## src/rtl/mem_access.sv

```systemverilog
// MEM-stage access unit: load/store to req/ack SRAM bus with lane steering and LB sign extension.
// Latency: ALU ops 1 cycle; memory ops 1 cycle after ack/timeout; mem_stall holds upstream until then.
module mem_access #(
  parameter logic [7:0] TIMEOUT_CYCLES = 8'd255
) (
  input  logic        clk,
  input  logic        rst,
  input  logic        in_valid,
  input  logic [31:0] in_result,
  input  logic [31:0] in_mem_data,
  input  logic        in_mem_read,
  input  logic        in_mem_write,
  input  logic        in_load_byte,
  input  logic        in_reg_write,
  input  logic [4:0]  in_write_reg,
  output logic        mem_stall,
  output logic        bus_req,
  output logic        bus_we,
  output logic [31:0] bus_addr,
  output logic [3:0]  bus_be,
  output logic [31:0] bus_wdata,
  input  logic [31:0] bus_rdata,
  input  logic        bus_ack,
  output logic        wb_valid,
  output logic        wb_reg_write,
  output logic [4:0]  wb_reg,
  output logic [31:0] wb_data,
  output logic        addr_err,
  output logic        bus_err
);

  typedef enum logic {IDLE, WAIT} state_t;

  state_t      state;
  logic [7:0]  cnt;
  logic [1:0]  lane;
  logic        is_byte;
  logic        ld_reg_write;
  logic [4:0]  ld_reg;

  logic        mem_op;
  logic        misaligned;
  logic        timeout;
  logic [7:0]  rbyte;
  logic [31:0] load_data;

  assign mem_op     = in_valid & (in_mem_read | in_mem_write);
  assign misaligned = mem_op & ~in_load_byte & (in_result[1:0] != 2'b00);
  assign timeout    = (state == WAIT) & ~bus_ack & (cnt == TIMEOUT_CYCLES - 8'd1);
  // Upstream may advance in the ack/timeout cycle; in_* is only re-sampled once back in IDLE.
  assign mem_stall  = (state == IDLE) ? (mem_op & ~misaligned) : ~(bus_ack | timeout);

  always_comb begin
    rbyte = bus_rdata[7:0];
    case (lane)
      2'd1:    rbyte = bus_rdata[15:8];
      2'd2:    rbyte = bus_rdata[23:16];
      2'd3:    rbyte = bus_rdata[31:24];
      default: rbyte = bus_rdata[7:0];
    endcase
    load_data = is_byte ? {{24{rbyte[7]}}, rbyte} : bus_rdata;
  end

  always_ff @(posedge clk or negedge rst) begin
    if (!rst) begin
      state        <= IDLE;
      cnt          <= 8'd0;
      lane         <= 2'd0;
      is_byte      <= 1'b0;
      ld_reg_write <= 1'b0;
      ld_reg       <= 5'd0;
      bus_req      <= 1'b0;
      bus_we       <= 1'b0;
      bus_addr     <= 32'd0;
      bus_be       <= 4'd0;
      bus_wdata    <= 32'd0;
      wb_valid     <= 1'b0;
      wb_reg_write <= 1'b0;
      wb_reg       <= 5'd0;
      wb_data      <= 32'd0;
      addr_err     <= 1'b0;
      bus_err      <= 1'b0;
    end else begin
      addr_err <= 1'b0;
      bus_err  <= 1'b0;
      case (state)
        IDLE: begin
          cnt <= 8'd0;
          if (mem_op && !misaligned) begin
            state        <= WAIT;
            bus_req      <= 1'b1;
            bus_we       <= in_mem_write;
            bus_addr     <= {in_result[31:2], 2'b00};
            bus_be       <= (in_mem_write && in_load_byte) ? (4'b0001 << in_result[1:0]) : 4'b1111;
            bus_wdata    <= in_load_byte ? {4{in_mem_data[7:0]}} : in_mem_data;
            lane         <= in_result[1:0];
            is_byte      <= in_load_byte;
            ld_reg_write <= in_reg_write;
            ld_reg       <= in_write_reg;
            wb_valid     <= 1'b0;
            wb_reg_write <= 1'b0;
          end else if (misaligned) begin
            addr_err     <= 1'b1;
            wb_valid     <= 1'b1;
            wb_reg_write <= 1'b0;
            wb_reg       <= in_write_reg;
            wb_data      <= in_result;
          end else if (in_valid) begin
            wb_valid     <= 1'b1;
            wb_reg_write <= in_reg_write;
            wb_reg       <= in_write_reg;
            wb_data      <= in_result;
          end else begin
            wb_valid     <= 1'b0;
            wb_reg_write <= 1'b0;
          end
        end
        WAIT: begin
          if (bus_ack) begin
            state    <= IDLE;
            bus_req  <= 1'b0;
            cnt      <= 8'd0;
            wb_valid <= 1'b1;
            wb_reg   <= ld_reg;
            if (bus_we) begin
              wb_reg_write <= 1'b0;
              wb_data      <= 32'd0;
            end else begin
              wb_reg_write <= ld_reg_write;
              wb_data      <= load_data;
            end
          end else if (timeout) begin
            state        <= IDLE;
            bus_req      <= 1'b0;
            cnt          <= 8'd0;
            bus_err      <= 1'b1;
            wb_valid     <= 1'b1;
            wb_reg_write <= 1'b0;
            wb_reg       <= ld_reg;
          end else begin
            cnt <= cnt + 8'd1;
          end
        end
        default: state <= IDLE;
      endcase
    end
  end

endmodule

```

## config.mk

```make
export PLATFORM = ihp-sg13g2
export DESIGN_NAME = mem_access
export DESIGN_NICKNAME = d
export VERILOG_FILES = /design/src/rtl/mem_access.sv
export SDC_FILE = /design/constraint.sdc
export NUM_CORES = 1
export LEC_CHECK = 0
export BUFFER_PORTS_ARGS = -buffer_cell sg13g2_buf_2
export CORE_ASPECT_RATIO = 0.75
export CORE_MARGIN = 20
export CORE_UTILIZATION = 47
export DETAILED_ROUTE_END_ITERATION = 16
export GPL_ROUTABILITY_DRIVEN = 0
export PLACE_DENSITY = 0.76
export SLEW_MARGIN = 20
export SYNTH_ARGS = -nofsm -noshare
export SYNTH_HDL_FRONTEND = slang
export SYNTH_SLANG_ARGS = --single-unit
```

## constraint.sdc

```tcl
create_clock -name clk -period 2.19 [get_ports clk]
set_input_delay 0.219 -clock clk [delete_from_list [all_inputs] [get_ports clk]]
set_output_delay 0.219 -clock clk [all_outputs]
set_load 0.03 [all_outputs]
```

## ihp-sg13g2_excerpts/config.mk

```make
# Some lines of ihp-sg13g2/config.mk
# A value set with ?= is a default, which the design's own settings replace.
export DONT_USE_CELLS += \
sg13g2_lgcp_1 \
sg13g2_sighold \
sg13g2_slgcp_1 \
sg13g2_dfrbp_2
export IO_PLACER_V ?= Metal2
export IO_PLACER_H ?= Metal3
export CORE_MARGIN ?= 17.5
export PLACE_DENSITY ?= 0.65
export MIN_ROUTING_LAYER    ?= Metal2
export MAX_ROUTING_LAYER    ?= Metal5
```

## ihp-sg13g2_excerpts/tech.lef

```lef
# Some lines of ihp-sg13g2/lef/sg13g2_tech.lef
LAYER Metal1
  TYPE ROUTING ;
  DIRECTION HORIZONTAL ;
  PITCH 0.42 ;
  WIDTH 0.16 ;
END Metal1
LAYER Metal2
  TYPE ROUTING ;
  DIRECTION VERTICAL ;
  PITCH 0.48 ;
  WIDTH 0.20 ;
END Metal2
LAYER Metal3
  TYPE ROUTING ;
  DIRECTION HORIZONTAL ;
  PITCH 0.42 ;
  WIDTH 0.20 ;
END Metal3
LAYER Metal4
  TYPE ROUTING ;
  DIRECTION VERTICAL ;
  PITCH 0.48 ;
  WIDTH 0.20 ;
END Metal4
LAYER Metal5
  TYPE ROUTING ;
  DIRECTION HORIZONTAL ;
  PITCH 0.42 ;
  WIDTH 0.20 ;
END Metal5
# Some lines of ihp-sg13g2/lef/sg13g2_stdcell.lef
SITE CoreSite
  CLASS CORE ;
  SIZE 0.48 BY 3.78 ;
END CoreSite
```

## ihp-sg13g2_excerpts/setRC.tcl

```tcl
# Some lines of ihp-sg13g2/setRC.tcl
# kohm/um and pF/um, for estimates until the routed wires are extracted.
set_layer_rc -layer Metal2 -resistance 2.53519E-03 -capacitance 1.69121E-04
set_layer_rc -layer Metal3 -resistance 1.54329E-03 -capacitance 1.82832E-04
set_layer_rc -layer Metal4 -resistance 6.31424E-04 -capacitance 1.66454E-04
set_layer_rc -layer Metal5 -resistance 6.84051E-04 -capacitance 8.57431E-05
set_wire_rc -signal -resistance 2.07259E-03 -capacitance 1.73072E-04
set_wire_rc -clock -resistance 2.48603E-03 -capacitance 1.44812E-04
```

## ihp-sg13g2_excerpts/cells.lib

```liberty
/* Excerpt of the cell library that the flow read, with its values unchanged. Cells: for some kinds
   of gate, the type with the most total area after synthesis of run 1. It also covers part of the
   worst setup path after synthesis of run 1. Delay tables are given for some arcs of that path.
   Further tables are examples, with their first few index points only. Other cells, attributes and
   tables are omitted. */
/* ihp-sg13g2/lib/sg13g2_stdcell_typ_1p20V_25C.lib */
library (sg13g2_stdcell_typ_1p20V_25C) {
  delay_model : table_lookup;
  capacitive_load_unit (1,pf);
  leakage_power_unit : "1pW";
  time_unit : "1ns";
  voltage_unit : "1V";
  nom_temperature : 25;
  nom_voltage : 1.2;
  operating_conditions (sg13g2_stdcell_typ_1p20V_25C) {
    process : 1;
    temperature : 25;
    voltage : 1.2;
  }
  power_lut_template (POWER_7x7ds1) {
    variable_1 : input_transition_time;
    variable_2 : total_output_net_capacitance;
  }
  lu_table_template (TIMING_DELAY_7x7ds1) {
    variable_1 : input_net_transition;
    variable_2 : total_output_net_capacitance;
  }
  power_lut_template (passive_POWER_7x1ds1) {
    variable_1 : input_transition_time;
  }
  cell (sg13g2_a22oi_1) {
    area : 10.8486;
    cell_leakage_power : 138.865;
    pin (Y) {
      direction : "output";
      function : "!((A1*A2)+(B1*B2))";
      internal_power () {
        related_pin : "B2";
        rise_power (POWER_7x7ds1) {
          index_1 ("0.0186, 0.0966");
          index_2 ("0.001, 0.0234");
          values ( \
            "0.00281697, 0.00308297", \
            "0.0025287, 0.00283682" \
          );
        }
      }
    }
    pin (A1) {
      direction : "input";
      capacitance : 0.00310361;
    }
    pin (A2) {
      direction : "input";
      capacitance : 0.00309569;
    }
    pin (B1) {
      direction : "input";
      capacitance : 0.00303787;
    }
    pin (B2) {
      direction : "input";
      capacitance : 0.00301539;
    }
  }
  cell (sg13g2_buf_2) {
    area : 9.072;
    pin (X) {
      direction : "output";
      function : "A";
      timing () {
        related_pin : "A";
        timing_sense : positive_unate;
        timing_type : combinational;
        cell_rise (TIMING_DELAY_7x7ds1) {
          index_1 ("0.0186, 0.0966, 0.174, 0.3294, 0.6408, 1.263, 2.5074");
          index_2 ("0.001, 0.0468, 0.078, 0.1296, 0.216, 0.36, 0.6");
          values ( \
            "0.0560683, 0.126202, 0.169967, 0.241918, 0.362315, 0.562233, 0.895548", \
            "0.0935084, 0.164723, 0.20844, 0.280341, 0.400506, 0.601202, 0.934418", \
            "0.117733, 0.190429, 0.234213, 0.306203, 0.42641, 0.626761, 0.960431", \
            "0.152792, 0.229717, 0.272788, 0.344359, 0.46425, 0.664215, 0.997503", \
            "0.200937, 0.287749, 0.330368, 0.401223, 0.520785, 0.719891, 1.05289", \
            "0.26609, 0.368462, 0.411913, 0.48229, 0.601108, 0.800279, 1.13212", \
            "0.354724, 0.48041, 0.528316, 0.600564, 0.719995, 0.917843, 1.24889" \
          );
        }
      }
    }
    pin (A) {
      direction : "input";
      capacitance : 0.00261926;
    }
  }
  cell (sg13g2_dfrbpq_1) {
    area : 48.9888;
    cell_leakage_power : 510.516;
    pin (Q) {
      direction : "output";
      function : "IQ";
    }
    pin (CLK) {
      direction : "input";
      capacitance : 0.00276968;
      internal_power () {
        rise_power (passive_POWER_7x1ds1) {
          index_1 ("0.0186, 0.0966, 0.174");
          values ( \
            "0.0110468, 0.0106605, 0.0106869" \
          );
        }
      }
    }
    pin (D) {
      direction : "input";
      capacitance : 0.00141962;
    }
    pin (RESET_B) {
      direction : "input";
      capacitance : 0.00508666;
    }
    ff (IQ,IQN) {
      clear : "RESET_B'";
      clocked_on : "CLK";
      next_state : "D";
    }
  }
  cell (sg13g2_mux2_1) {
    area : 18.144;
    cell_leakage_power : 246.339;
    pin (X) {
      direction : "output";
      function : "(!S*A0)+(S*A1)";
    }
    pin (A0) {
      direction : "input";
      capacitance : 0.00278055;
    }
    pin (A1) {
      direction : "input";
      capacitance : 0.00288461;
    }
    pin (S) {
      direction : "input";
      capacitance : 0.00505031;
    }
  }
  cell (sg13g2_nand2_1) {
    area : 7.2576;
    pin (Y) {
      direction : "output";
      function : "!(A*B)";
      timing () {
        related_pin : "B";
        timing_sense : negative_unate;
        timing_type : combinational;
        cell_rise (TIMING_DELAY_7x7ds1) {
          index_1 ("0.0186, 0.0966, 0.174, 0.3294, 0.6408, 1.263, 2.5074");
          index_2 ("0.001, 0.0234, 0.039, 0.0648, 0.108, 0.18, 0.3");
          values ( \
            "0.0264791, 0.090237, 0.133536, 0.204924, 0.324401, 0.523744, 0.855106", \
            "0.0522366, 0.133473, 0.178013, 0.249646, 0.36911, 0.568743, 0.899858", \
            "0.0659379, 0.1681, 0.217453, 0.29175, 0.411651, 0.610547, 0.942475", \
            "0.0840519, 0.222351, 0.284003, 0.369849, 0.497313, 0.699015, 1.03054", \
            "0.106256, 0.301444, 0.384298, 0.495999, 0.649235, 0.869541, 1.20945", \
            "0.131124, 0.403961, 0.522651, 0.673976, 0.877915, 1.15026, 1.53505", \
            "0.154918, 0.530652, 0.699457, 0.919187, 1.20134, 1.57142, 2.06205" \
          );
        }
      }
    }
    pin (A) {
      direction : "input";
      capacitance : 0.00288593;
    }
    pin (B) {
      direction : "input";
      capacitance : 0.00297812;
    }
  }
}
```

After elaboration in Yosys (flattened, before gate mapping)
Index checks and enable logic that the tools add are counted.
{ "classes": {"shift": 1, "n_eq_ne": 9, "mux": 46, "n_addsub": 1, "bitwise_logic": 13, "reduce_logical": 8} }
{ "ops": {"columns": ["cell", "n"], "rows": [
  ["32-bit two-way mux", 7],
  ["32-bit case mux with 2 select lines", 1],
  ["5-bit two-way mux", 5],
  ["8-bit case mux with 3 select lines", 1],
  ["1-bit two-way mux", 23],
  ["8-bit two-way mux", 2],
  ["8-bit case mux with 2 select lines", 1],
  ["5-bit case mux with 2 select lines", 1],
  ["8-bit by 1-bit adder with 8-bit output, second input constant", 1],
  ["8-bit == test, second input constant", 1],
  ["1-bit case mux with 2 select lines", 4],
  ["1-bit bitwise AND", 6],
  ["3-bit AND reduction", 2],
  ["1-bit inverter", 5],
  ["2-bit == test, second input constant", 2],
  ["4-bit two-way mux", 1],
  ["2-bit != test, second input constant", 2],
  ["2-bit AND reduction", 2],
  ["1-bit by 2-bit << shifter with 4-bit output, first input constant", 1],
  ["3-bit by 2-bit != test with 1-bit output, second input constant", 1],
  ["3-bit != test, second input constant", 1],
  ["2-bit by 1-bit == test with 1-bit output, second input constant", 1],
  ["1-bit logical AND", 2],
  ["2-bit by 1-bit != test with 1-bit output, second input constant", 1],
  ["3 further kinds", 4]
]} }
{ "word_totals": {"inputBits": 109, "reg_bits": 127} }

Depth between registers and ports, before layout
Gate-level depths: netlist of run 1.
{ "logic_depth": {"word_depth": 8, "depth_mapped": 9} }

Worst setup path after synthesis of run 1
Ideal clock, no wire load.
{ "synth_path": {"kind": "register to output", "startpoint": "reg cnt[2]", "endpoint": "out mem_stall", "t_arrival_ns": 0.979, "setup_slack_ns": 0.992, "path_buffers": 1, "stages_incl_launch_ff": 6, "t_required_ns": 1.971, "cell_sequence": "dfrbpq_1 -> and4_2 -> nand4_1 -> nand2_1 -> buf_2 -> nand2_1"} }
{ "synth_via": {"elab_chain_len": 5} }
{ "synth_rtl": {"columns": ["element", "line_no", "source"], "rows": [
  ["start, declared", "35", "logic [7:0] cnt;"],
  ["start signal, assigned", "141", "cnt <= cnt + 8'd1;"],
  ["8-bit == test", "49", "assign timeout = (state == WAIT) & ~bus_ack & (cnt == TIMEOUT_CYCLES - 8'd1);"],
  ["1-bit bitwise AND", "49", null],
  ["1-bit bitwise OR", "51", "assign mem_stall = (state == IDLE) ? (mem_op & ~misaligned) : ~(bus_ack | timeout);"],
  ["1-bit inverter", "51", null],
  ["1-bit two-way mux", "51", null],
  ["end, declared", "16", "output logic mem_stall,"]
]} }
Every way passes these cells.

Worst setup path in the final report of run 1
{ "layout_path": {"startpoint": "reg state", "endpoint": "out mem_stall"} }
{ "layout_via": {"elab_chain_len": 5} }
{ "layout_rtl": {"columns": ["element", "line_no", "source"], "rows": [
  ["start, declared", "34", "state_t state;"],
  ["start signal, assigned", "66", "state <= IDLE;"],
  ["start signal, assigned", "90", "state <= WAIT;"],
  ["start signal, assigned", "120", "state <= IDLE;"],
  ["1-bit bitwise AND (2 in series)", "49", null],
  ["1-bit bitwise OR", "51", null],
  ["1-bit inverter", "51", null],
  ["1-bit two-way mux (*)", "51", null]
]} }
Every way passes the cells marked *; elsewhere a longest branch is shown, timed or not.

Use of the excerpt's cells after synthesis of run 1
{ "synth_cell_usage": {"columns": ["lib_cell", "n", "area_um2"], "rows": [
  ["dfrbpq_1", 127, 6221.6],
  ["a22oi_1", 109, 1182.5],
  ["mux2_1", 64, 1161.2],
  ["buf_2", 9, 81.6],
  ["nand2_1", 10, 72.6],
  ["other types (25)", 221, 2197.2],
  ["all cells", 540, 10916.8]
]} }

Worst setup path after synthesis of run 1, arc by arc
Ideal clock, no wire load.
{ "synth_path_start": {"kind": "register to output", "launch_clock_arrival_ns": 0.0000} }
{ "synth_arcs": {"columns": ["lib_cell", "pins", "edge_in_out", "in_slew_ns", "fanout", "output_load_pF", "arc_delay_ns"], "rows": [
  ["dfrbpq_1", "CLK->Q", "rise->rise", 0.0000, 4, 0.0146, 0.1868],
  ["and4_2", "C->X", "rise->rise", 0.0692, 4, 0.0125, 0.2077],
  ["nand4_1", "C->Y", "rise->fall", 0.0607, 4, 0.0115, 0.1775],
  ["nand2_1", "B->Y", "fall->rise", 0.1644, 2, 0.0078, 0.0943],
  ["buf_2", "A->X", "rise->rise", 0.0713, 10, 0.0302, 0.1265],
  ["nand2_1", "A->Y", "rise->fall", 0.0728, 2, 0.0314, 0.1860]
]} }
{ "synth_capture": {"t_arrival_ns": 0.9788, "t_required_ns": 1.9710, "setup_slack_ns": 0.9922} }

==> out/qor.log, run 1 <==
qor: cells_and_area.most-common-layout-cells sg13g2_buf_2 (219), sg13g2_dfrbpq_1 (127), sg13g2_a22oi_1 (109)
qor: cts.postCtsResizedCells 0
qor: power.power_density 629 nW/µm²
qor: synth.synth.avg_cell_area 20.2 µm²
qor: detailed_routing.metal3_length 12.3 mm
qor: detailed_routing.route.detailed.drc 0
qor: synth.synth.yosys.seq_area_share 57.0%
qor: global_routing.number_of_global_route_vias_before_repair 5688
qor: placement.preCtsSetupSlack 0.556 ns
qor: global_routing.grt_max_degree 17
qor: cts.insertion_delay 0.36 ns
qor: cells_and_area.num_antenna_cells 0
qor: sta.finalSetupViolCount 0
qor: sta.finalClockSkew 0.00666 ns
qor: status.violations fanout limit
qor: cts.cts-root-to-sink-buffers 3
qor: cells_and_area.nNetsFinal 946
qor: cts.clkSinkCount 127
qor: cts.post_cts.repair.setup_buffers 0
qor: worst_setup_path.crit_type reg2out
qor: global_routing.first_pass_grt_wire_length 42.3 mm
qor: floorplan.start_util 48.4%
qor: power.netSwitchingFraction 24.9%
qor: placement.portBuffers 218
qor: sta.layout_worst_path_cycle_share 79.2%
qor: synth.distinct_cells_synth 30
qor: detailed_routing.drt_iter0_drc 313
qor: cts.htree_levels 5
qor: global_routing.grt_antenna_before_repair 0
qor: power.power.combinational.fraction 20.7%
qor: synth.mappedNetlistArea 10900 µm²
qor: cells_and_area.layout-area-overhead-vs-synth 31.2%
qor: placement.detailed_place_hpwl 23.2 mm
qor: status.outcome complete, but fails checks
qor: sta.setup_total_negative_slack 0 ns
qor: cts.tritoncts.num_buffers 49
qor: cts.ctsHoldBuffers 0
qor: power.irDropWorstVdd 8540 µV
qor: floorplan.taps 0
qor: worst_setup_path.r2r-start state
qor: floorplan.die_height 172 µm
qor: cts.cts-root-buf sg13g2_buf_8
qor: power.power.clock.fraction 33.4%
qor: hold_path.hold_start bus_ack
qor: synth.synthesis.instances 540
qor: worst_setup_path.critical_path_startpoint state
qor: global_routing.grt-ovfl-total 0
qor: sta.rsz0062_at_grt no
qor: cells_and_area.layout_commonest_cell sg13g2_buf_2
qor: sta.actual_slew_at_the_worst_max_slew_pin 0.324 ns
qor: sta.final-max-slew-violation-count 0
qor: run.max_capacitance_violation_total 0
qor: detailed_routing.detailedRoute.firstPassIterationCount 4
qor: cells_and_area.final_cell_count_no_fill 836
qor: cts.clk_pin_slew 0.02 ns
qor: sta.hold_fails_final_rpt 0
qor: detailed_routing.route.detailed.vias_per_inst 6.47
qor: worst_setup_path.arrival 1.51 ns
qor: synth.synth.yosys.warnings 1
qor: power.pwr-share-seq 45.9%
qor: sta.finalCriticalPeriod 1.73 ns
qor: detailed_routing.drt-metal2-wl 15.3 mm
qor: floorplan.core.rowCount 34
qor: sta.worst_slew_margin_rel 87.1%
qor: worst_setup_path.worst-r2r-cell-count 7
qor: hold_path.worstHoldPathType in2reg
qor: floorplan.die_w 216 µm
qor: detailed_routing.post_drt_wl_per_cell 34.2 µm
qor: floorplan.design.die.area 37200 µm²
qor: sta.fanout_violations 1
qor: cells_and_area.fraction_of_final_layout_cells_with_drive_strength_greater_than_1 32.8%
qor: sta.post-route-worst-setup-slack 0.456 ns
qor: worst_setup_path.worst-path-max-fanout 7
qor: detailed_routing.dr_total_vias 5413
qor: worst_setup_path.worst_setup_path_end_kind primary output
qor: power.intPower 0.00677 W
qor: detailed_routing.drt_wl_total 28.6 mm
qor: detailed_routing.routed_length_on_metal4 901 µm
qor: worst_setup_path.setup.worst_path.start_class flip-flop
qor: power.switching_power 0.00224 W
qor: global_routing.grt_util_all_layers 10.1%
qor: sta.maximum_operating_frequency 577 MHz
qor: floorplan.placeableCoreArea 22600 µm²
qor: detailed_routing.postRouteAntennaNets 0
qor: power.static-leakage-power 634 nW
qor: placement.numPlacedInstances 786
qor: hold_path.min_path_cells 2
qor: floorplan.design.portCount 221
qor: worst_setup_path.cp_data_required_time 1.97 ns
qor: cts.cts_tree done
qor: synth.yosys_register_bits 127
qor: cells_and_area.largestRegisters bus_wdata x32, wb_data x32, bus_addr x30
## cells in the mapped netlist, drive strengths merged
cell      n  area share (%)
dfrbpq  127              57
nand3b    7            0.81
nor3     12             1.2
nor2b     9            0.78
inv      43             2.1
nor2     28             1.9
nand3     5            0.42
or4       7            0.93
xnor2     1            0.13
mux4      1            0.35
nand2b    4            0.33
nand4     3            0.30
a22oi   109              11
a21oi    10            0.83
mux2     64              11
buf      46             5.7
o21ai    31             2.6
xor2      8             1.1
a221oi    2            0.27
nand2    10            0.66
or2      10            0.83
tielo     1           0.066
and4      2            0.28
## final timing paths
| kind | endpoint | slack (ns) |
|---|---|---|
| worst max-delay path | mem_stall | 0.46 |
| min in group asynchronous | wb_data[24] | 0.26 |
| worst min-delay path | bus_err | 0.04 |
| worst min register to register | wb_valid | 0.29 |
| worst max register to register | wb_data[13] | 0.62 |
| max in group asynchronous | wb_data[29] | 1.32 |
## stage by stage
stage / total power [W] / hold WS, ns / utilization [%] / instance area (µm²)
after floorplan: 0.00526 / 0.277 / - / 10900
after global placement: 0.00596 / 0.277 / 56.8 / 12800
after detailed placement: 0.00602 / 0.291 / 56.8 / 12800
after CTS: 0.00904 / 0.00609 / 63.5 / 14300
after global routing: 0.00933 / 0.00836 / 63.5 / 14300
final: 0.00901 / 0.0352 / 63.5 / 14300
## area by class of cell
class	instances	area, µm²
clock buffer	49	1500
clock inverter	1	5.44
fill	1102	8250
inverter	43	234
multi-input combinational	323	3840
sequential	127	6220
tie	2	14.5
timing repair buffer	291	2510
## critical path, cell delays in order, from the launching register on
cell             delay [ns]
sg13g2_dfrbpq_1        0.27
sg13g2_buf_1           0.18
sg13g2_inv_1           0.18
sg13g2_nor2_1          0.15
sg13g2_nand2_1         0.14
sg13g2_nand2_1         0.08
sg13g2_buf_2           0.14
## layer usage
layer,up-vias,GRT usage (%),share of wire (%)
Metal4,4,0,3.2
Metal1,2661,-,-
Metal5,-,0,0.11
Metal3,157,15.6,43
Metal2,2591,26.3,54
## cell families (layout without fill, tap and decap cells)
logic type,count (synthesis),count (layout),share of synthesized area [%]
AO/OA/AOI/OAI,152,152,14.5
flip-flops,127,127,57.0
AND/OR/NAND/NOR,97,97,8.44
buffers and inverters,89,384,7.81
multiplexers,65,65,11.0
XOR/XNOR,9,9,1.20
other,1,2,0.0665
## power groups by stage
stage | logic [W] | clock network, W | registers [W]
after floorplan | 0.000685 | 0 | 0.00458
after CTS | 0.00187 | 0.00303 | 0.00414
after global placement | 0.00183 | 0 | 0.00413
after detailed placement | 0.00187 | 0 | 0.00415
final | 0.00187 | 0.00300 | 0.00414
after global routing | 0.00200 | 0.00315 | 0.00418
Note: power is estimated with default switching activity, not from simulation.
==> run 2, diff against run 1 <==
--- a/config.mk
+++ b/config.mk
@@ -5,13 +5,14 @@
 export SDC_FILE = /design/constraint.sdc
 export NUM_CORES = 1
 export LEC_CHECK = 0
+export ABC_AREA = 1
 export BUFFER_PORTS_ARGS = -buffer_cell sg13g2_buf_2
 export CORE_ASPECT_RATIO = 0.75
 export CORE_MARGIN = 20
 export CORE_UTILIZATION = 47
 export DETAILED_ROUTE_END_ITERATION = 16
 export GPL_ROUTABILITY_DRIVEN = 0
-export PLACE_DENSITY = 0.76
+export PLACE_DENSITY = 0.79
 export SLEW_MARGIN = 20
 export SYNTH_ARGS = -nofsm -noshare
 export SYNTH_HDL_FRONTEND = slang
==> constraint.sdc (replaced) <==
create_clock -name clk -period 1.5 [get_ports clk]
set_input_delay 0.15 -clock clk [delete_from_list [all_inputs] [get_ports clk]]
set_output_delay 0.15 -clock clk [all_outputs]
set_load 0.03 [all_outputs]
==> run 2 against run 1 <==
The flow still finishes with violations (fanout limit). Sequential share of layout area is 4.1 points lower. Clock-buffer cell count is the same. Cell count is 27% higher. Synthesized area rose by 0.68%. Core utilization is 6.3 points higher. Critical endpoint unchanged.
==> out/qor.log, run 2 <==
qor: synth.yosys_register_bits 127 [unchanged]
qor: worst_setup_path.critical_path.reg2reg.endpoint wb_data[3]
qor: cells_and_area.nNetsFinal 1169 [+24%]
qor: global_routing.first_pass_grt_wire_length 46.9 mm [+11%]
qor: floorplan.start_util 48.6% [+0.20 points]
qor: detailed_routing.postRouteAntennaNets 0 [unchanged]
qor: floorplan.die_height 172 µm [+0.26%]
qor: floorplan.placeableCoreArea 22600 µm² [+0.27%]
qor: detailed_routing.route.detailed.vias_per_inst 5.82 [-10%]
qor: synth.post-synth-top-area-cell sg13g2_dfrbpq_1
qor: sta.actual_slew_at_the_worst_max_slew_pin 0.375 ns [+0.0512 ns]
qor: global_routing.grt_max_degree 17 [unchanged]
qor: floorplan.design.die.area 37400 µm² [+0.54%]
qor: worst_setup_path.crit_type reg2out
qor: cells_and_area.finish.utilization 69.8% [+6.3 points]
qor: floorplan.die_w 217 µm [+0.28%]
qor: global_routing.grt_util_all_layers 11.1% [+1.0 points]
qor: floorplan.taps 0 [unchanged]
qor: run.max_capacitance_violation_total 0 [unchanged]
qor: cells_and_area.largestRegisters bus_wdata x32, wb_data x32, bus_addr x30
qor: sta.rsz0062_at_grt no
qor: cts.cts-root-to-sink-buffers 3 [unchanged]
qor: cts.htree_levels 5 [unchanged]
qor: global_routing.grt-ovfl-total 0 [unchanged]
qor: synth.synthFlopType sg13g2_dfrbpq_1
qor: synth.synth.yosys.seq_area_share 56.6% [-0.41 points]
qor: cells_and_area.num_antenna_cells 0 [unchanged]
qor: detailed_routing.drt_iter0_drc 354 [+13%]
qor: sta.fanout_violations 1 [unchanged]
qor: sta.finalSetupViolCount 0 [unchanged]
qor: global_routing.number_of_global_route_vias_before_repair 6500 [+14%]
qor: worst_setup_path.worst_setup_path_end_kind primary output
qor: status.violations fanout limit
qor: floorplan.design.portCount 221 [unchanged]
qor: worst_setup_path.arrival 1.22 ns [-0.29 ns]
qor: detailed_routing.dr_total_vias 6160 [+14%]
qor: cts.tritoncts.num_buffers 49 [unchanged]
qor: worst_setup_path.r2r-start state
qor: power.static-leakage-power 578 nW [-8.8%]
qor: synth.synth.avg_cell_area 16.2 µm² [-20%]
qor: synth.synth_commonest_cells sg13g2_nand2_1 (169), sg13g2_dfrbpq_1 (127), sg13g2_a21oi_1 (96)
qor: placement.detailed_place_hpwl 22.1 mm [-4.6%]
qor: cts.cts-root-buf sg13g2_buf_8
qor: synth.mappedNetlistArea 11000 µm² [+0.68%]
qor: detailed_routing.drt_wl_total 31.2 mm [+9.0%]
qor: cells_and_area.most-common-layout-cells sg13g2_buf_2 (222), sg13g2_nand2_1 (169), sg13g2_dfrbpq_1 (127)
qor: sta.hold_fails_final_rpt 0 [unchanged]
qor: cells_and_area.fraction_of_final_layout_cells_with_drive_strength_greater_than_1 27.7% [-5.1 points]
qor: placement.portBuffers 218 [unchanged]
qor: synth.synth.top_cell.area_share 56.6% [-0.41 points]
qor: cells_and_area.post-route-cell-area 15800 µm² [+10%]
qor: floorplan.core.rowCount 34 [unchanged]
qor: placement.postPlaceCellArea 13200 µm² [+2.7%]
qor: cts.clk_pin_slew 0.02 ns [about the same]
qor: synth.distinct_cells_synth 27 [-10%]
qor: synth.synthesis.instances 679 [+26%]
qor: sta.fin_hold_ws 0.0207 ns [-0.0145 ns]
qor: sta.setup_total_negative_slack 0 ns [unchanged]
qor: synth.synth_top_cells_by_area sg13g2_dfrbpq_1 (57%), sg13g2_nand2_1 (11%), sg13g2_a21oi_1 (7.9%)
qor: sta.worst_slew_margin_rel 85.0% [-2.0 points]
qor: sta.final-max-slew-violation-count 0 [unchanged]
qor: worst_setup_path.setup.worst_path.start_class flip-flop
qor: cts.clkSinkCount 127 [unchanged]
qor: cells_and_area.layout-area-overhead-vs-synth 43.7%
qor: worst_setup_path.worst-path-max-fanout 6 [-1]
qor: worst_setup_path.worst-r2r-cell-count 8 [+1]
qor: detailed_routing.post_drt_wl_per_cell 29.4 µm [-14%]
qor: worst_setup_path.cp_data_required_time 1.35 ns [-0.62 ns]
qor: hold_path.worstHoldPathType in2reg
qor: detailed_routing.detailedRoute.firstPassIterationCount 4 [unchanged]
qor: synth.synth.yosys.warnings 1 [unchanged]
qor: cts.cts_tree done
qor: power.power_density 828 nW/µm² [+32%]
qor: power.irDropWorstVdd 12300 µV [+44%]
qor: hold_path.hold_end bus_addr[6]
qor: detailed_routing.route.detailed.drc 0 [unchanged]
qor: status.outcome complete, but fails checks
qor: cells_and_area.fillCellCount 978 [-11%]
qor: worst_setup_path.worst-r2r-setup-slack 0.22 ns [-0.40 ns]
qor: synth.yosysMostFrequentCell sg13g2_nand2_1
qor: sta.maximum_operating_frequency 731 MHz
qor: worst_setup_path.critical_path_startpoint state
qor: cells_and_area.layout_commonest_cell sg13g2_buf_2
qor: hold_path.min_path_cells 2 [unchanged]
qor: cts.insertion_delay 0.36 ns [about the same]
qor: hold_path.hold_start in_result[6]
qor: global_routing.grt_antenna_before_repair 0 [unchanged]
qor: sta.finalClockSkew 0.00844 ns [+0.00178 ns]
qor: sta.layout_worst_path_cycle_share 91.2%
qor: sta.finalCriticalPeriod 1.37 ns
## run 2: area by class of cell
class,instances,area [µm²],area share [%]
Sequential cell,127,6220,39.4
Clock buffer,49,1500,9.52
Tie cell,2,14.5,0.0918
Multi-Input combinational cell,444,3970,25.1
Clock inverter,1,5.44,0.0344
Timing Repair Buffer,368,3690,23.4
Inverter,68,394,2.49
## run 2: worst max path at each step
stage              endpoint  slack, ns
2_1_floorplan         state       0.48
3_3_place_gp   bus_addr[20]       0.19
3_5_place_dp   bus_addr[20]       0.17
4_1_cts           mem_stall       0.02
5_1_grt           mem_stall       0.02
6_report          mem_stall       0.13
## run 2: power by group
part / switching [W] / internal [W] / total, W
clock network: 0.00127 / 0.00316 / 0.00443
registers: 0.000318 / 0.00560 / 0.00591
logic: 0.00174 / 0.00101 / 0.00275
total: 0.00333 / 0.00976 / 0.0131
## run 2: critical path, stage by stage (launching register included)
cell and delay [ns]:
sg13g2_dfrbpq_1 0.20, sg13g2_nor3_2 0.14, sg13g2_nand2_2 0.07, sg13g2_buf_1 0.11, sg13g2_buf_1 0.13, sg13g2_nand2_1 0.07
sg13g2_buf_2 0.13
## run 2: metrics by stage
stage                     total power (W)  instances  setup WS (ns)
after floorplan                   0.00743        680          0.476
after global placement            0.00848        939          0.186
after detailed placement          0.00852        939          0.166
after CTS                          0.0131       1057         0.0207
after global routing               0.0136       1059         0.0230
final                              0.0131       1059          0.132
## run 2: routing by layer
layer   global-route usage, %  part of all wire, %  routed length (µm)
Metal5                      0                0.080                  25
Metal4                  0.934                  5.4                1670
Metal3                   17.0                   43               13300
Metal2                   28.3                   52               16200
## run 2: timing repair
item	CTS	global route
hold buffers	68	0
setup buffers	0	2
gates resized for setup	0	1
hold endpoints to repair	70	0
setup endpoints to repair	0	1
## run 2: cells by family (layout without fill, tap and decap cells)
kind of cell / count (synthesis) / after routing / share of synthesized area (%)
other cells: 1 / 2 / 0.0660
compound gates: 158 / 158 / 13.2
mux: 31 / 31 / 5.12
simple gates: 255 / 255 / 17.9
flops: 127 / 127 / 56.6
buf+inv: 107 / 486 / 7.21
==> run 3, diff against run 2 <==
--- a/config.mk
+++ b/config.mk
@@ -7,12 +7,15 @@
 export LEC_CHECK = 0
 export ABC_AREA = 1
 export BUFFER_PORTS_ARGS = -buffer_cell sg13g2_buf_2
+export CELL_PAD_IN_SITES_DETAIL_PLACEMENT = 1
+export CELL_PAD_IN_SITES_GLOBAL_PLACEMENT = 2
 export CORE_ASPECT_RATIO = 0.75
 export CORE_MARGIN = 20
-export CORE_UTILIZATION = 47
+export CORE_UTILIZATION = 29
+export CTS_CLUSTER_DIAMETER = 120
 export DETAILED_ROUTE_END_ITERATION = 16
 export GPL_ROUTABILITY_DRIVEN = 0
-export PLACE_DENSITY = 0.79
+export PLACE_DENSITY = 0.77
 export SLEW_MARGIN = 20
 export SYNTH_ARGS = -nofsm -noshare
 export SYNTH_HDL_FRONTEND = slang
==> run 3 against run 2 <==
The flow still finishes with violations (fanout limit). Worst hold slack gained 0.012 ns. Largest cell class unchanged. Design area grew 0.61%. Routed wire length is 3.8% higher. Clock-buffer cell count did not move. Die area grew 48%. Core utilization shrank 26 points. Maximum frequency decreased by 3.2%. Flip-flop and latch count unchanged. First-iteration DRC count down 45%. Sequential power is essentially flat. Highest routed layer is now Metal4. Via count decreased by 7.8%. Critical path depth increased by 3.
==> out/qor.log, run 3 (synthesized netlist as in run 2, its figures left out) <==
qor: worst_setup_path.crit_type in2out
qor: sta.post-route-worst-setup-slack 0.0866 ns [-0.0454 ns]
qor: floorplan.die_height 209 µm [+21%]
qor: worst_setup_path.worstPathCellList dlygate4sd3_1 -> buf_2 -> nor2_1 -> nor3_2 -> nand2_2 -> buf_8 -> buf_4 -> nand2_1 -> buf_4
qor: worst_setup_path.critical_path.slowest_cell sg13g2_dlygate4sd3_1
qor: floorplan.design.die.area 55300 µm² [+48%]
qor: floorplan.die_w 265 µm [+22%]
qor: detailed_routing.route.detailed.vias_per_inst 5.35 [-8.0%]
qor: power.power.combinational.fraction 21.0% [about the same]
qor: hold_path.hold_end lane[1]
qor: sta.worst_slew_margin_rel 85.1% [about the same]
qor: status.violations fanout limit
qor: cts.cts-root-to-sink-buffers 3 [unchanged]
qor: detailed_routing.drt_iter0_drc 195 [-45%]
qor: detailed_routing.post_drt_wl_per_cell 30.5 µm [+3.6%]
qor: sta.final-max-slew-violation-count 0 [unchanged]
qor: worst_setup_path.r2r-start state
qor: placement.portBuffers 218 [unchanged]
qor: floorplan.core.rowCount 43 [+26%]
qor: floorplan.start_util 30.1% [-18 points]
qor: sta.finalCriticalPeriod 1.41 ns [+0.0454 ns]
qor: detailed_routing.metal3_length 15.6 mm [+17%]
qor: sta.hold_fails_final_rpt 0 [unchanged]
qor: global_routing.first_pass_grt_wire_length 47.5 mm [+1.2%]
qor: worst_setup_path.worst_setup_path_end_kind primary output
qor: power.power.clock.fraction 33.9% [about the same]
qor: worst_setup_path.timing.critical_path.buf_inv 5 [+2]
qor: cts.cts-root-buf sg13g2_buf_8
qor: power.netSwitchingFraction 25.1% [-0.38 points]
qor: cts.htree_levels 5 [unchanged]
qor: worst_setup_path.setup.worst_path.start_class input pin
qor: sta.fin_hold_ws 0.0331 ns [+0.0124 ns]
qor: cells_and_area.fraction_of_final_layout_cells_with_drive_strength_greater_than_1 28.6% [+0.89 points]
qor: worst_setup_path.crit_family buffers and inverters
qor: cells_and_area.nNetsFinal 1171 [+0.17%]
qor: power.pwr-share-seq 45.1% [about the same]
qor: hold_path.hold_start in_result[1]
qor: sta.finalSetupViolCount 0 [unchanged]
qor: power.switching_power 0.00327 W [-1.8%]
qor: cells_and_area.fillCellCount 2518 [+160%]
qor: power.power_density 821 nW/µm² [-0.89%]
qor: detailed_routing.drt-metal2-wl 16.7 mm [+3.4%]
qor: detailed_routing.detailedRoute.firstPassIterationCount 4 [unchanged]
qor: worst_setup_path.worst-r2r-cell-count 8 [unchanged]
qor: cts.cts_tree done
qor: detailed_routing.drt_wl_total 32.4 mm [+3.8%]
qor: power.static-leakage-power 1320 nW [+130%]
qor: global_routing.grt_util_all_layers 7.74% [-3.4 points]
qor: cells_and_area.most-common-layout-cells sg13g2_buf_2 (227), sg13g2_nand2_1 (169), sg13g2_dfrbpq_1 (127)
qor: cts.insertion_delay 0.37 ns [about the same]
qor: sta.layout_worst_path_cycle_share 94.2% [+3.0 points]
qor: floorplan.taps 0 [unchanged]
qor: floorplan.placeableCoreArea 36500 µm² [+61%]
qor: sta.finalClockSkew 0.00351 ns [-0.00493 ns]
qor: detailed_routing.dr_total_vias 5678 [-7.8%]
qor: worst_setup_path.critical_path.most_common_cell sg13g2_buf_4
qor: cells_and_area.layout-area-overhead-vs-synth 44.6%
qor: worst_setup_path.arrival 1.26 ns [+0.04 ns]
qor: cells_and_area.largestRegisters bus_wdata x32, wb_data x32, bus_addr x30
qor: cts.clk_pin_slew 0.03 ns [about the same]
qor: worst_setup_path.cp_data_required_time 1.35 ns [about the same]
qor: global_routing.grt_antenna_before_repair 0 [unchanged]
qor: cells_and_area.layout_commonest_cell sg13g2_buf_2
qor: cts.tritoncts.num_buffers 49 [unchanged]
qor: sta.setup_total_negative_slack 0 ns [unchanged]
qor: placement.preCtsSetupSlack 0.199 ns [+0.0326 ns]
qor: power.intPower 0.00978 W [+0.21%]
qor: sta.rsz0062_at_grt no
qor: worst_setup_path.critical_path.reg2reg.endpoint wb_data[19]
qor: global_routing.grt_max_degree 17 [unchanged]
qor: placement.detailed_place_hpwl 25.7 mm [+16%]
qor: floorplan.design.portCount 221 [unchanged]
qor: worst_setup_path.worst-r2r-setup-slack 0.27 ns [+0.05 ns]
qor: detailed_routing.routed_length_on_metal4 33 µm [-98%]
qor: global_routing.number_of_global_route_vias_before_repair 6568 [+1.0%]
qor: sta.maximum_operating_frequency 708 MHz [-3.2%]
qor: status.outcome complete, but fails checks
qor: hold_path.min_path_cells 3 [+1]
qor: detailed_routing.route.detailed.drc 0 [unchanged]
qor: cells_and_area.num_antenna_cells 0 [unchanged]
qor: power.irDropWorstVdd 13300 µV [+8.1%]
qor: run.max_capacitance_violation_total 0 [unchanged]
qor: worst_setup_path.critical_path.max_stage_delay 0.36 ns [+0.16 ns]
qor: global_routing.grt-ovfl-total 0 [unchanged]
qor: hold_path.worstHoldPathType in2reg
qor: sta.actual_slew_at_the_worst_max_slew_pin 0.374 ns [-0.00108 ns]
qor: sta.fanout_violations 1 [unchanged]
qor: worst_setup_path.worst-path-max-fanout 8 [+2]
qor: detailed_routing.postRouteAntennaNets 0 [unchanged]
qor: cts.clkSinkCount 127 [unchanged]
qor: cells_and_area.finish.utilization 43.5% [-26 points]
==> run 3: routing by layer <==
layer / share of wire (%) / global-route usage (%) / vias up
Metal1: - / - / 3064
Metal2: 52 / 17.5 / 2598
Metal3: 48 / 13.8 / 16
Metal4: 0.10 / 0 / 0
Metal5: 0 / 0 / -
==> run 3: worst max path at each step <==
stage / start / endpoint / slack, ns / depth (start not counted)
global placement: in_mem_write / wb_data[19] / 0.24 / 9
finish: in_mem_write / mem_stall / 0.09 / 9
floorplan: in_load_byte / state / 0.48 / 7
detailed placement: in_mem_write / wb_data[19] / 0.20 / 9
global route: in_mem_write / mem_stall / 0.005 / 9
CTS: in_mem_write / mem_stall / 0.04 / 9
==> run 3: power groups by stage <==
stage          clock network [W]  registers, W  logic [W]
5_1_grt                  0.00467       0.00595    0.00300
3_5_place_dp                   0       0.00591    0.00267
3_3_place_gp                   0       0.00591    0.00264
4_1_cts                  0.00450       0.00590    0.00278
2_1_floorplan                  0       0.00653   0.000898
6_report                 0.00443       0.00589    0.00274
==> run 3: layout make-up <==
class,count,area (µm²),share of cell area (%)
sequential,127,6220,39.1
multi-input combinational,444,3970,25.0
timing repair buffer,370,3790,23.8
clock buffer,49,1500,9.46
inverter,68,394,2.48
tie,2,14.5,0.0913
clock inverter,1,5.44,0.0342
==> run 3: through the flow <==
step	area [µm²]	total power (W)	cells
finish	15900	0.0131	1061
floorplan	11000	0.00743	680
CTS	15900	0.0132	1060
detailed placement	13200	0.00858	940
global placement	13200	0.00855	940
global route	15900	0.0136	1061
==> run 3: worst register-to-register path, stage by stage (launching register included) <==
cell,delay (ns)
sg13g2_dfrbpq_1,0.23
sg13g2_inv_4,0.06
sg13g2_nor2_2,0.04
sg13g2_a21oi_1,0.09
sg13g2_nand2_1,0.22
sg13g2_buf_1,0.17
sg13g2_buf_2,0.15
sg13g2_a21oi_1,0.09
sg13g2_a21oi_1,0.07
==> run 3: what timing repair did <==
action	in CTS	in global routing
setup buffers	0	1
endpoints found under the setup margin	0	1
hold buffers	70	0
resized for setup	0	3
hold endpoints to repair	83	0
